<file path="src/rtl/chrom_pkg.sv">
// Shared definitions for the chromosome loader: default chromosome geometry,
// loader FSM states and the error byte returned on a failed checksum.
package chrom_pkg;

    localparam int         CHROM_BITS = 103;
    localparam int         NBYTES     = (CHROM_BITS + 7) / 8;
    localparam logic [7:0] ERR_BYTE   = 8'hFF;

    typedef enum logic [1:0] {
        RECV,
        APPLY,
        EVAL,
        SEND
    } state_t;

endpackage

</file>
<file path="src/rtl/sequenciador_avaliacao.sv">
// Evaluation sequencer: sweeps every input combination, holds each for SETTLE_CYCLES
// and captures the circuit response on the last cycle of each window.
module sequenciador_avaliacao #(
    parameter int N_IN          = 2,
    parameter int N_OUT         = 1,
    parameter int SETTLE_CYCLES = 4,
    parameter int TT_BITS       = (1 << N_IN) * N_OUT
) (
    input  logic               clk,
    input  logic               rst_n,
    input  logic               start,
    input  logic [N_OUT-1:0]   chrom_out,
    output logic [N_IN-1:0]    chrom_in,
    output logic [TT_BITS-1:0] tabela,
    output logic               done
);

    localparam int NCOMB = 1 << N_IN;
    localparam int CW    = $clog2(SETTLE_CYCLES + 1);

    logic               busy;
    logic [CW-1:0]      cnt;
    logic [TT_BITS-1:0] tt;
    logic               last_tick;

    assign last_tick = busy && (cnt == CW'(SETTLE_CYCLES - 1));
    // done is combinational so the caller leaves EVAL on the very edge of the last sample
    assign done      = last_tick && (chrom_in == '1);

    // tabela is the table with the current response merged in, valid on last_tick
    always_comb begin
        tabela = tt;
        for (int c = 0; c < NCOMB; c++) begin
            if (chrom_in == N_IN'(c)) tabela[c*N_OUT +: N_OUT] = chrom_out;
        end
    end

    always_ff @(posedge clk or negedge rst_n) begin
        if (!rst_n) begin
            busy     <= 1'b0;
            cnt      <= '0;
            chrom_in <= '0;
            tt       <= '0;
        end else if (start) begin
            busy     <= 1'b1;
            cnt      <= '0;
            chrom_in <= '0;
            tt       <= '0;
        end else if (busy) begin
            if (last_tick) begin
                tt       <= tabela;
                cnt      <= '0;
                chrom_in <= chrom_in + 1'b1;
                if (done) busy <= 1'b0;
            end else begin
                cnt <= cnt + 1'b1;
            end
        end
    end

endmodule

</file>
<file path="src/rtl/carregador_cromossomo.sv">
// Chromosome loader/evaluator: assembles host bytes into the chromosome, sweeps the circuit
// and returns its truth table. Define CHROM_CHECKSUM_EN to require a trailing XOR checksum byte.
//
// state | meaning
// RECV  | accepting chromosome bytes into the shadow register
// APPLY | one cycle: shadow copied to cromossomo, sequencer started
// EVAL  | sequencer sweeping input combinations
// SEND  | result byte offered to host until tx_ready
module carregador_cromossomo #(
    parameter int CHROM_BITS    = chrom_pkg::CHROM_BITS,
    parameter int N_IN          = 2,
    parameter int N_OUT         = 1,
    parameter int SETTLE_CYCLES = 4
) (
    input  logic                  clk,
    input  logic                  rst_n,
    input  logic [7:0]            rx_data,
    input  logic                  rx_valid,
    output logic                  rx_ready,
    output logic [7:0]            tx_data,
    output logic                  tx_valid,
    input  logic                  tx_ready,
    output logic [CHROM_BITS-1:0] cromossomo,
    output logic                  processing,
    output logic [N_IN-1:0]       chromIn,
    input  logic [N_OUT-1:0]      chromOut
);

    import chrom_pkg::*;

    localparam int NB      = (CHROM_BITS + 7) / 8;
`ifdef CHROM_CHECKSUM_EN
    localparam int NB_RX   = NB + 1;
`else
    localparam int NB_RX   = NB;
`endif
    localparam int BCW     = $clog2(NB_RX + 1);
    localparam int TT_BITS = (1 << N_IN) * N_OUT;

    localparam logic [BCW-1:0] LAST_IDX = BCW'(NB_RX - 1);
    localparam logic [BCW-1:0] NB_IDX   = BCW'(NB);

    state_t             state;
    logic [NB*8-1:0]    shadow;
    logic [BCW-1:0]     byte_cnt;
    logic [TT_BITS-1:0] tabela;
    logic               eval_start;
    logic               eval_done;
    logic               unused_pad;
`ifdef CHROM_CHECKSUM_EN
    logic [7:0]         csum;
`endif

    // padding bits of the last byte never reach the phenotype
    assign unused_pad = ^shadow[NB*8-1:CHROM_BITS];
    assign eval_start = (state == APPLY);

    sequenciador_avaliacao #(
        .N_IN          (N_IN),
        .N_OUT         (N_OUT),
        .SETTLE_CYCLES (SETTLE_CYCLES)
    ) u_seq (
        .clk       (clk),
        .rst_n     (rst_n),
        .start     (eval_start),
        .chrom_out (chromOut),
        .chrom_in  (chromIn),
        .tabela    (tabela),
        .done      (eval_done)
    );

    always_ff @(posedge clk or negedge rst_n) begin
        if (!rst_n) begin
            state      <= RECV;
            shadow     <= '0;
            byte_cnt   <= '0;
            cromossomo <= '0;
            rx_ready   <= 1'b0;
            tx_data    <= '0;
            tx_valid   <= 1'b0;
            processing <= 1'b0;
`ifdef CHROM_CHECKSUM_EN
            csum       <= '0;
`endif
        end else begin
            case (state)
                RECV: begin
                    rx_ready <= 1'b1;
                    if (rx_valid && rx_ready) begin
                        if (byte_cnt < NB_IDX) shadow[{byte_cnt, 3'b000} +: 8] <= rx_data;
                        byte_cnt <= byte_cnt + 1'b1;
`ifdef CHROM_CHECKSUM_EN
                        csum     <= csum ^ rx_data;
`endif
                        if (byte_cnt == LAST_IDX) begin
                            rx_ready <= 1'b0;
`ifdef CHROM_CHECKSUM_EN
                            // on a bad checksum the applied chromosome is left untouched
                            if (csum != rx_data) begin
                                state    <= SEND;
                                tx_valid <= 1'b1;
                                tx_data  <= ERR_BYTE;
                            end else begin
                                state      <= APPLY;
                                processing <= 1'b1;
                            end
`else
                            state      <= APPLY;
                            processing <= 1'b1;
`endif
                        end
                    end
                end
                APPLY: begin
                    cromossomo <= shadow[CHROM_BITS-1:0];
                    state      <= EVAL;
                end
                EVAL: begin
                    if (eval_done) begin
                        processing <= 1'b0;
                        tx_valid   <= 1'b1;
                        tx_data    <= 8'(tabela);
                        state      <= SEND;
                    end
                end
                SEND: begin
                    if (tx_ready) begin
                        tx_valid <= 1'b0;
                        byte_cnt <= '0;
                        rx_ready <= 1'b1;
                        state    <= RECV;
`ifdef CHROM_CHECKSUM_EN
                        csum     <= '0;
`endif
                    end
                end
                default: state <= RECV;
            endcase
        end
    end

endmodule
</file>
<file path="config.mk">
export PLATFORM = asap7
export DESIGN_NAME = carregador_cromossomo
export DESIGN_NICKNAME = d
export VERILOG_FILES = /design/src/rtl/chrom_pkg.sv /design/src/rtl/sequenciador_avaliacao.sv /design/src/rtl/carregador_cromossomo.sv
export SDC_FILE = /design/constraint.sdc
export NUM_CORES = 1
export LEC_CHECK = 0
export BUFFER_PORTS_ARGS = -buffer_cell BUFx4_ASAP7_75t_R
export CELL_PAD_IN_SITES_DETAIL_PLACEMENT = 2
export CELL_PAD_IN_SITES_GLOBAL_PLACEMENT = 2
export CORE_MARGIN = 3
export CORE_UTILIZATION = 41
export CORNER = WC
export CTS_CLUSTER_SIZE = 16
export DETAILED_ROUTE_END_ITERATION = 8
export GPL_ROUTABILITY_DRIVEN = 0
export PLACE_DENSITY = 0.93
export SETUP_SLACK_MARGIN = 20.0
export SLEW_MARGIN = 20
export SYNTH_ARGS = -nofsm -noshare
export SYNTH_HDL_FRONTEND = slang
export SYNTH_HIERARCHICAL = 1
export SYNTH_MINIMUM_KEEP_SIZE = 0
export SYNTH_SLANG_ARGS = --single-unit
</file>
<file path="constraint.sdc">
# times in ps, capacitances in fF
create_clock -name clk -period 500 [get_ports clk]
set_input_delay 0 -clock clk [delete_from_list [all_inputs] [get_ports clk]]
set_output_delay 0 -clock clk [all_outputs]
set_load 0.5 [all_outputs]
</file>
==> results.yml, run 1 <==
sta:
  setup_slack_ps: 39.4
  hold_ws_ps: 2.41
  grt_setup_unrepaired: "no"
  clock.fmax_mhz: 2170
  fin_crit_sh_pct: 92.1
  slew_violations: 0
  hold_violations: 0
  tightest_slew_ps: 207
  setup_viol: 0
  finalCriticalPeriod_ps: 461
  skew_ps: 15.0
  tns_ps: 0
  max_slew_margin_pct: 35.2
logic_synthesis:
  synth-seq-cells: 229
  yosys_warnings: 33
  synth_fa_ha_area_share_pct: 0
  yosysMostFrequentCell: "DFFASRHQNx1"
  ys.flop_type: "DFFASRHQNx1"
  synth-simple-area-share_pct: 16.1
  syn_inst: 1010
  synthXorXnorAreaFrac_pct: 0.315
  synth_comb_area_leader: "compound AO/OA/AOI/OAI gates"
  synthArstFlopShare_pct: 100
  synth_top_cell_by_area: "DFFASRHQNx1"
  ys_seq_area_share_pct: 56.9
  synth_area_leaders: "DFFASRHQNx1 57%, OA21x2 11%, NAND2x1 6.0%"
  synthesis.area_um2: 153
  synth_area_per_cell_um2: 0.151
  yosysTopAreaCellShare_pct: 56.9
  synth_compound_area_share_pct: 16.8
  yosys-top-cells-count: "229 x DFFASRHQNx1, 174 x INVx1, 162 x OA21x2, 105 x NAND2x1, 75 x AO21x1"
  yosysUniqueCellTypes: 41
global_routing:
  overflow: 0
  grt_pass1_vias: 10100
  grt_pass1_wl_mm: 6.02
  grt_max_degree: 73
  grt_util_all_layers_pct: 7.28
clocking:
  cts_sinks: 229
  numCtsBuffers: 29
  cts.reportedPaths.clkPinSlew_ps: 24
  cts_tree: "done"
  root_buffer: "BUFx4"
  h-tree-depth: 1
  clock_latency_ps: 151
  clk_path_buf_depth: 3
route:
  drt_wl_total_mm: 4.00
  drtAntennaViolNets: 0
  vias: 10500
  drc: 0
  drtIter0Drc: 213
  first_pass_iters: 4
  wl_per_cell_um: 2.56
  via_per_inst: 6.73
placed_design:
  port_buffers: 124
  pre_cts_ws_ps: 55.4
  dpl.cell_count: 1458
  place_hpwl_mm: 2.67
  post_dp_cell_area_um2: 175
critical_path:
  cp_cell_sequence: "BUFx3, AND2x4, OR5x1, OR3x2, OA21x2"
  slowest_stage: "DFFASRHQNx1"
  r2r-end: "shadow[16]"
  r2r_cells: 5
  reg2reg_from: "byte_cnt[1]"
  crit_fanout: 18
  critPathMaxStageDelay_ps: 124
  path_buf_inv: 1
  startpoint: "byte_cnt[1]"
  crit_path_start_kind: "register"
  crit_arrival_ps: 593
  criticalPathCategory: "reg2reg"
  cp_top_family: "simple AND/OR/NAND/NOR gates"
  crit_cells: 5
  r2r_slack_ps: 39
  crit_path_end: "shadow[16]"
  required_ps: 633
  worstSetupEndpointType: "register"
cells_and_area:
  finalNonFillerCells: 1561
  num_antenna_cells: 0
  fin_area_um2: 187
  regArea_um2: 86.8
  area_delta_synth_final_pct: 22.6
  fillers: 2324
  drive_above_1_share_pct: 31.9
  layout.nets: 1412
  final_util_pct: 51.5
  multi_input_area_um2: 50.6
outcome:
  status: "finished, final reports clean"
floorplan:
  die_h_um: 25.3
  ios: 129
  core_um2: 363
  dieArea_um2: 640
  start_util_pct: 42.0
  fp.dieW_um: 25.3
  num_rows: 70
power:
  leakage_nw: 1770
  power_mw: 2.00
  peakVddDrop_mv: 2.84
  p_per_area_mw_per_mm2: 10700
hold_path:
  min_path_type: "in2async"
run:
  maxCapViolations: 0
## state kept, by name, indices dropped and copies added (netlist names)
register and flops:
u_seq/chrom_in 2, tx_valid 1, tx_data 4, shadow 103, u_seq/busy 1, state 2, cromossomo 103, u_seq/cnt 3
processing 1, u_seq/tt 4, rx_ready 1, byte_cnt 4
## cell families after synthesis
kind of cell / Yosys count
simple gates: 265
other cells: 3
flops: 229
compound gates: 255
buf+inv: 255
xor+xnor: 3
## placed cells by master, fill, tap and decap left out, drive strengths merged, types with 2 or more instances in the layout
master / instances
TIELO: 4
OR4: 2
OAI22: 8
OA21: 162
BUF: 257
NOR3: 2
INV: 179
TIEHI: 229
OR3: 58
AND5: 3
XNOR2: 2
AND3: 31
NOR2: 25
OR2: 3
DFFASRHQN: 229
OR5: 5
AO32: 4
AO21: 76
NAND2: 107
AND2: 13
AND4: 15
## layout make-up
class                           instances  share of cell area [%]
Clock inverter                          1                  0.0390
Tap cell                              140                    2.18
Tie cell                              233                    5.45
Timing Repair Buffer                  205                    10.3
Clock buffer                           52                    4.43
Sequential cell                       229                    46.4
Inverter                              178                    4.20
Multi-Input combinational cell        523                    27.0
## repair_timing
action / in CTS / in global routing
hold buffers: 48 / 0
endpoints found under the setup margin: 0 / 4
setup buffers: 0 / 2
endpoints found under the hold margin: 349 / 0
## worst min path at each step
| stage | from | endpoint | slack [ps] |
|---|---|---|---|
| 3_3_place_gp | rst_n | cromossomo[0] | 18 |
| 5_1_grt | rst_n | cromossomo[37] | 2 |
| 4_1_cts | tx_ready | byte_cnt[3] | 8 |
| 6_report | rst_n | cromossomo[5] | 2 |
| 2_1_floorplan | rst_n | byte_cnt[0] | -28 |
| 3_5_place_dp | rst_n | cromossomo[0] | 20 |
## power breakdown
part	total, mW	internal (mW)	leakage [nW]	switching, mW
Sequential	0.791	0.697	560	0.0931
Clock	0.398	0.246	155	0.152
Combinational	0.813	0.451	1050	0.361
Total	2.00	1.39	1770	0.606
## worst register-to-register path, stage delays in order (launching register included)
cell	delay, ps
DFFASRHQNx1	124
BUFx3	70
AND2x4	42
OR5x1	80
OR3x2	78
OA21x2	47
## per-layer routing
layer	global-route usage, %	vias up	wire length [µm]
M5	1.20	0	93
M3	15.7	554	2060
M6	0	0	0
M7	0	-	0
M1	-	3762	-
M4	2.27	102	374
M2	16.0	6082	1470
Note: power is estimated with default switching activity, not from simulation.
==> inputs of run 2 (changes only) <==
--- a/config.mk
+++ b/config.mk
@@ -6,15 +6,15 @@
 export NUM_CORES = 1
 export LEC_CHECK = 0
 export BUFFER_PORTS_ARGS = -buffer_cell BUFx4_ASAP7_75t_R
-export CELL_PAD_IN_SITES_DETAIL_PLACEMENT = 2
-export CELL_PAD_IN_SITES_GLOBAL_PLACEMENT = 2
+export CELL_PAD_IN_SITES_DETAIL_PLACEMENT = 0
+export CELL_PAD_IN_SITES_GLOBAL_PLACEMENT = 1
 export CORE_MARGIN = 3
-export CORE_UTILIZATION = 41
+export CORE_UTILIZATION = 30
 export CORNER = WC
 export CTS_CLUSTER_SIZE = 16
 export DETAILED_ROUTE_END_ITERATION = 8
 export GPL_ROUTABILITY_DRIVEN = 0
-export PLACE_DENSITY = 0.93
+export PLACE_DENSITY = 0.67
 export SETUP_SLACK_MARGIN = 20.0
 export SLEW_MARGIN = 20
 export SYNTH_ARGS = -nofsm -noshare
==> run 2 against run 1 <==
  * The run now ends with negative hold slack unresolved
  * Sequential cell count unchanged
  * Sequential power about the same
  * Non-clock buffer count shrank 15
  * First-iteration DRC count rose by 7.5%
  * Final cell count is 1.3% lower
  * Utilization decreased by 14 points
  * Critical endpoint is now shadow[62]
  * Largest power group is now registers
==> results.yml, run 2 (synthesis gave the netlist of run 1 again) <==
outcome:
  status: "complete, but fails checks"
  violations: "negative hold slack"
global_routing:
  grt_pass1_vias: 8813
  grt_util_all_layers_pct: 5.27
  grt_max_degree: 65
  grt_pass1_wl_mm: 5.46
  overflow: 0
power:
  p_per_area_mw_per_mm2: 10400
  leakage_nw: 1720
  p_seq_share_pct: 40.9
  clockPowerShare_pct: 18.4
  p_int_mw: 1.34
  switchingPower_mw: 0.580
  p_comb_share_pct: 40.7
  peakVddDrop_mv: 2.74
  p_sw_share_pct: 30.1
cells_and_area:
  layout.nets: 1386
  num_antenna_cells: 0
  drive_above_1_share_pct: 29.7
  area_delta_synth_final_pct: 20.9
  reg_top3: "cromossomo: 103 flops, shadow: 103 flops"
  final_cell_mix: "229 x DFFASRHQNx1, 229 x TIEHIx1, 174 x INVx1, 162 x OA21x2, 123 x BUFx4"
  finalNonFillerCells: 1540
floorplan:
  num_rows: 82
  die_h_um: 28.6
  fp.dieW_um: 28.6
  dieArea_um2: 815
  core_um2: 499
  ios: 129
  start_util_pct: 30.6
placed_design:
  pre_cts_ws_ps: 33.6
  dpl.cell_count: 1480
  place_hpwl_mm: 2.50
  port_buffers: 124
sta:
  clock.fmax_mhz: 2190
  tightest_slew_ps: 176
  setup_viol: 0
  skew_ps: 10.8
  max_slew_margin_pct: 44.9
  finalCriticalPeriod_ps: 457
  hold_ws_ps: -1.13
  grt_setup_unrepaired: "no"
  setup_slack_ps: 43.0
  tns_ps: 0
  hold_violations: 1
  slew_violations: 0
  fin_crit_sh_pct: 91.4
clocking:
  cts_sinks: 229
  cts_tree: "done"
  post_cts.repair.setup_buffers: 0
  root_buffer: "BUFx8"
  clock_latency_ps: 123
  numCtsBuffers: 18
  cts.reportedPaths.clkPinSlew_ps: 20
  h-tree-depth: 1
  clk_path_buf_depth: 3
critical_path:
  worstSetupEndpointType: "register"
  crit_fanout: 18
  crit_path_start_kind: "register"
  r2r_cells: 4
  required_ps: 577
  r2r_slack_ps: 43
  crit_arrival_ps: 534
  criticalPathCategory: "reg2reg"
route:
  drtIter0Drc: 229
  drtAntennaViolNets: 0
  vias: 10100
  wl_per_cell_um: 2.37
  via_per_inst: 6.53
  drc: 0
  drt_wl_total_mm: 3.65
  first_pass_iters: 3
run:
  maxCapViolations: 0
hold_path:
  min_path_type: "in2async"
-- run 2: changes by cell type in the layout (fill, tap and decap cells not counted) --
cell,delta
AND3x2,+1
BUFx3,-6
BUFx5,+2
AND3x1,-1
BUFx8,-33
BUFx16f,+16
BUFx4,-3
BUFx6f,-2
BUFx10,-3
BUFx2,-16
-- run 2: layer usage --
| layer | global-route usage, % | routed length [µm] | up-vias |
|---|---|---|---|
| M2 | 12.0 | 1450 | 5817 |
| M5 | 1.25 | 121 | 0 |
| M6 | 0 | 0 | 0 |
| M4 | 1.97 | 341 | 92 |
| M3 | 10.4 | 1740 | 457 |
| M7 | 0 | 0 | - |
| M1 | - | - | 3691 |
-- run 2: final cells by class --
type / count / area (µm²)
flip-flops and latches: 229 / 86.8
multi-input cells: 523 / 50.6
tie cells: 233 / 10.2
fillers: 2449 / 314
repair buffers: 190 / 18.0
clock buffers: 22 / 6.21
well taps: 164 / 4.78
inverters: 178 / 7.86
clock inverters: 1 / 0.0729
-- run 2: final timing paths --
kind                             from        endpoint
setup / recovery             state[1]      shadow[62]
hold / removal                  rst_n  cromossomo[54]
setup reg to reg             state[1]      shadow[62]
hold reg to reg            shadow[60]      shadow[60]
max in group asynchronous       rst_n       shadow[0]
min in group clk           rx_data[4]      shadow[28]
-- run 2: repair_timing --
item	in CTS	in global routing
hold buffers	37	0
endpoints found under the hold margin	246	0
setup endpoints to repair	0	1
-- run 2: power by group through the flow --
stage | sequential, mW | combinational [mW] | clock (mW)
detailed placement | 0.797 | 0.791 | 0
global route | 0.799 | 0.840 | 0.374
floorplan | 0.782 | 0.556 | 0
global placement | 0.797 | 0.787 | 0
finish | 0.788 | 0.783 | 0.354
CTS | 0.790 | 0.801 | 0.361
-- run 2: through the flow --
step,cell area (µm²),utilization [%],total power [mW]
after detailed placement,175,35.2,1.59
final,185,37.0,1.93
after CTS,185,37.0,1.95
after floorplan,163,-,1.34
after global placement,175,35.2,1.58
after global routing,185,37.0,2.01
-- run 2: worst max-delay path, stage by stage (launching register included) --
cell,delay [ps]
DFFASRHQNx1,123
INVx2,72
OR3x1,63
OR4x1,115
OAI22x1,37
==> inputs of run 3 (changes only) <==
--- a/config.mk
+++ b/config.mk
@@ -11,7 +11,8 @@
 export CORE_MARGIN = 3
 export CORE_UTILIZATION = 30
 export CORNER = WC
-export CTS_CLUSTER_SIZE = 16
+export CTS_BUF_LIST = BUFx16f_ASAP7_75t_R
+export CTS_CLUSTER_SIZE = 12
 export DETAILED_ROUTE_END_ITERATION = 8
 export GPL_ROUTABILITY_DRIVEN = 0
 export PLACE_DENSITY = 0.67
==> run 3 against run 2 <==
  * The flow now finishes without violations
  * Power is 3.1% higher
  * Wire length is 1.5% higher
  * Non-clock buffer count is 5 lower
  * Utilization is 0.21 points higher
  * Final area is 0.58% higher
  * Sequential share of layout area is 0.27 points lower
  * Critical path depth stayed put
  * Hold slack better by 9.5 ps
  * Largest cell class unchanged
  * Largest power group unchanged
==> results.yml, run 3 (synthesis gave the netlist of run 1 again) <==
clocking:
  root_buffer: "BUFx16f"
  cts.reportedPaths.clkPinSlew_ps: 17
  post_cts.repair.setup_buffers: 0
  h-tree-depth: 1
  cts_tree: "done"
  cts_sinks: 229
  clock_latency_ps: 103
  numCtsBuffers: 23
  clk_path_buf_depth: 3
route:
  m3_length_mm: 1.75
  wl_m2_mm: 1.46
  drtAntennaViolNets: 0
  vias: 10100
  first_pass_iters: 3
  via_per_inst: 6.55
  wl_per_cell_um: 2.41
  wl_m4_um: 370
  drt_wl_total_mm: 3.71
  drtIter0Drc: 288
  dr.max_layer_used: "M5"
  drc: 0
sta:
  setup_viol: 0
  grt_setup_unrepaired: "no"
  tns_ps: 0
  skew_ps: 9.52
  clock.fmax_mhz: 2200
  max_slew_margin_pct: 42.9
  finalCriticalPeriod_ps: 455
  tightest_slew_ps: 183
  slew_violations: 0
  hold_violations: 0
  fin_crit_sh_pct: 91.1
critical_path:
  critPathMaxStageDelay_ps: 122
  crit_arrival_ps: 514
  crit_path_start_kind: "register"
  slowest_stage: "DFFASRHQNx1"
  criticalPathCategory: "reg2reg"
  r2r-end: "shadow[62]"
  r2r_cells: 4
  required_ps: 559
  worstSetupEndpointType: "register"
  crit_fanout: 18
  reg2reg_from: "state[1]"
  r2r_slack_ps: 45
  cp_cell_sequence: "INVx2, OR3x1, OR4x1, OAI22x1"
power:
  p_per_area_mw_per_mm2: 10700
  power_mw: 1.99
  peakVddDrop_mv: 2.76
  leakage_nw: 1750
cells_and_area:
  area_delta_synth_final_pct: 21.6
  reg_top3: "cromossomo: 103 flops, shadow: 103 flops"
  fin_area_um2: 186
  num_antenna_cells: 0
  drive_above_1_share_pct: 29.5
  layout.nets: 1386
  final_cell_mix: "229 x DFFASRHQNx1, 229 x TIEHIx1, 175 x INVx1, 162 x OA21x2, 123 x BUFx4"
global_routing:
  grt_util_all_layers_pct: 5.37
  overflow: 0
  grt_pass1_wl_mm: 5.55
  grt_pass1_vias: 8863
  grt_max_degree: 65
hold_path:
  hp-start: "tx_ready"
  min_path_type: "in2reg"
  holdPathStages: 6
  holdPathEnd: "state[0]"
floorplan:
  start_util_pct: 30.6
  dieArea_um2: 815
  core_um2: 499
  die_h_um: 28.6
  fp.dieW_um: 28.6
  num_rows: 82
  ios: 129
placed_design:
  place_hpwl_mm: 2.50
  port_buffers: 124
  post_dp_cell_area_um2: 175
run:
  maxCapViolations: 0
outcome:
  status: "finished, final reports clean"
run 3: changes by cell type in the layout (fill, tap and decap cells not counted), sizes merged:
cell  change
INV       +2
BUF       -4
run 3: final cells by class:
class                           instances  area (µm²)
Clock inverter                          3       0.335
Fill cell                            2431         313
Tap cell                              164        4.78
Multi-Input combinational cell        523        50.6
Tie cell                              233        10.2
Clock buffer                           23        7.38
Sequential cell                       229        86.8
Timing Repair Buffer                  185        17.7
Inverter                              178        7.86
run 3: timing repair:
action,in CTS,in global routing
setup endpoints to repair,0,1
hold buffers,32,0
endpoints found under the hold margin,163,0
run 3: per-layer routing:
metal,global-route usage [%],vias to the layer above
M7,0,-
M4,2.27,111
M2,12.2,5790
M5,1.26,0
M3,10.5,477
M1,-,3689
M6,0,0
run 3: worst max-delay path by stage:
stage                             from     endpoint  slack [ps]  cells after the start
after CTS                 u_seq/cnt[0]     state[0]          29                      6
after global routing          state[1]   shadow[62]          27                      4
after floorplan               state[1]  u_seq/tt[0]          51                      8
final                         state[1]   shadow[62]          45                      4
after global placement    u_seq/cnt[0]     state[0]          36                      6
after detailed placement  u_seq/cnt[0]     state[0]          34                      6
run 3: worst max-delay path, delay by kind of cell (launching register included):
kind	cells	cell delay, ps
AOI/OAI and AO/OA	1	37
buffers and inverters	1	73
DFF	1	122
and+or+nand+nor	2	177
run 3: report_power, final:
part           switching, mW  internal [mW]
Clock                  0.164          0.248
Combinational          0.341          0.441
Sequential            0.0890          0.700
run 3: per-stage QoR:
step / worst slack, ps / hold slack (ps) / util [%] / std cells
after floorplan: 51.0 / -28.2 / - / 1240
after CTS: 28.8 / 3.50 / 37.2 / 1538
after detailed placement: 33.6 / 17.6 / 35.2 / 1480
final: 44.7 / 8.42 / 37.2 / 1538
after global routing: 26.6 / 7.06 / 37.2 / 1538
after global placement: 35.9 / 18.5 / 35.2 / 1480
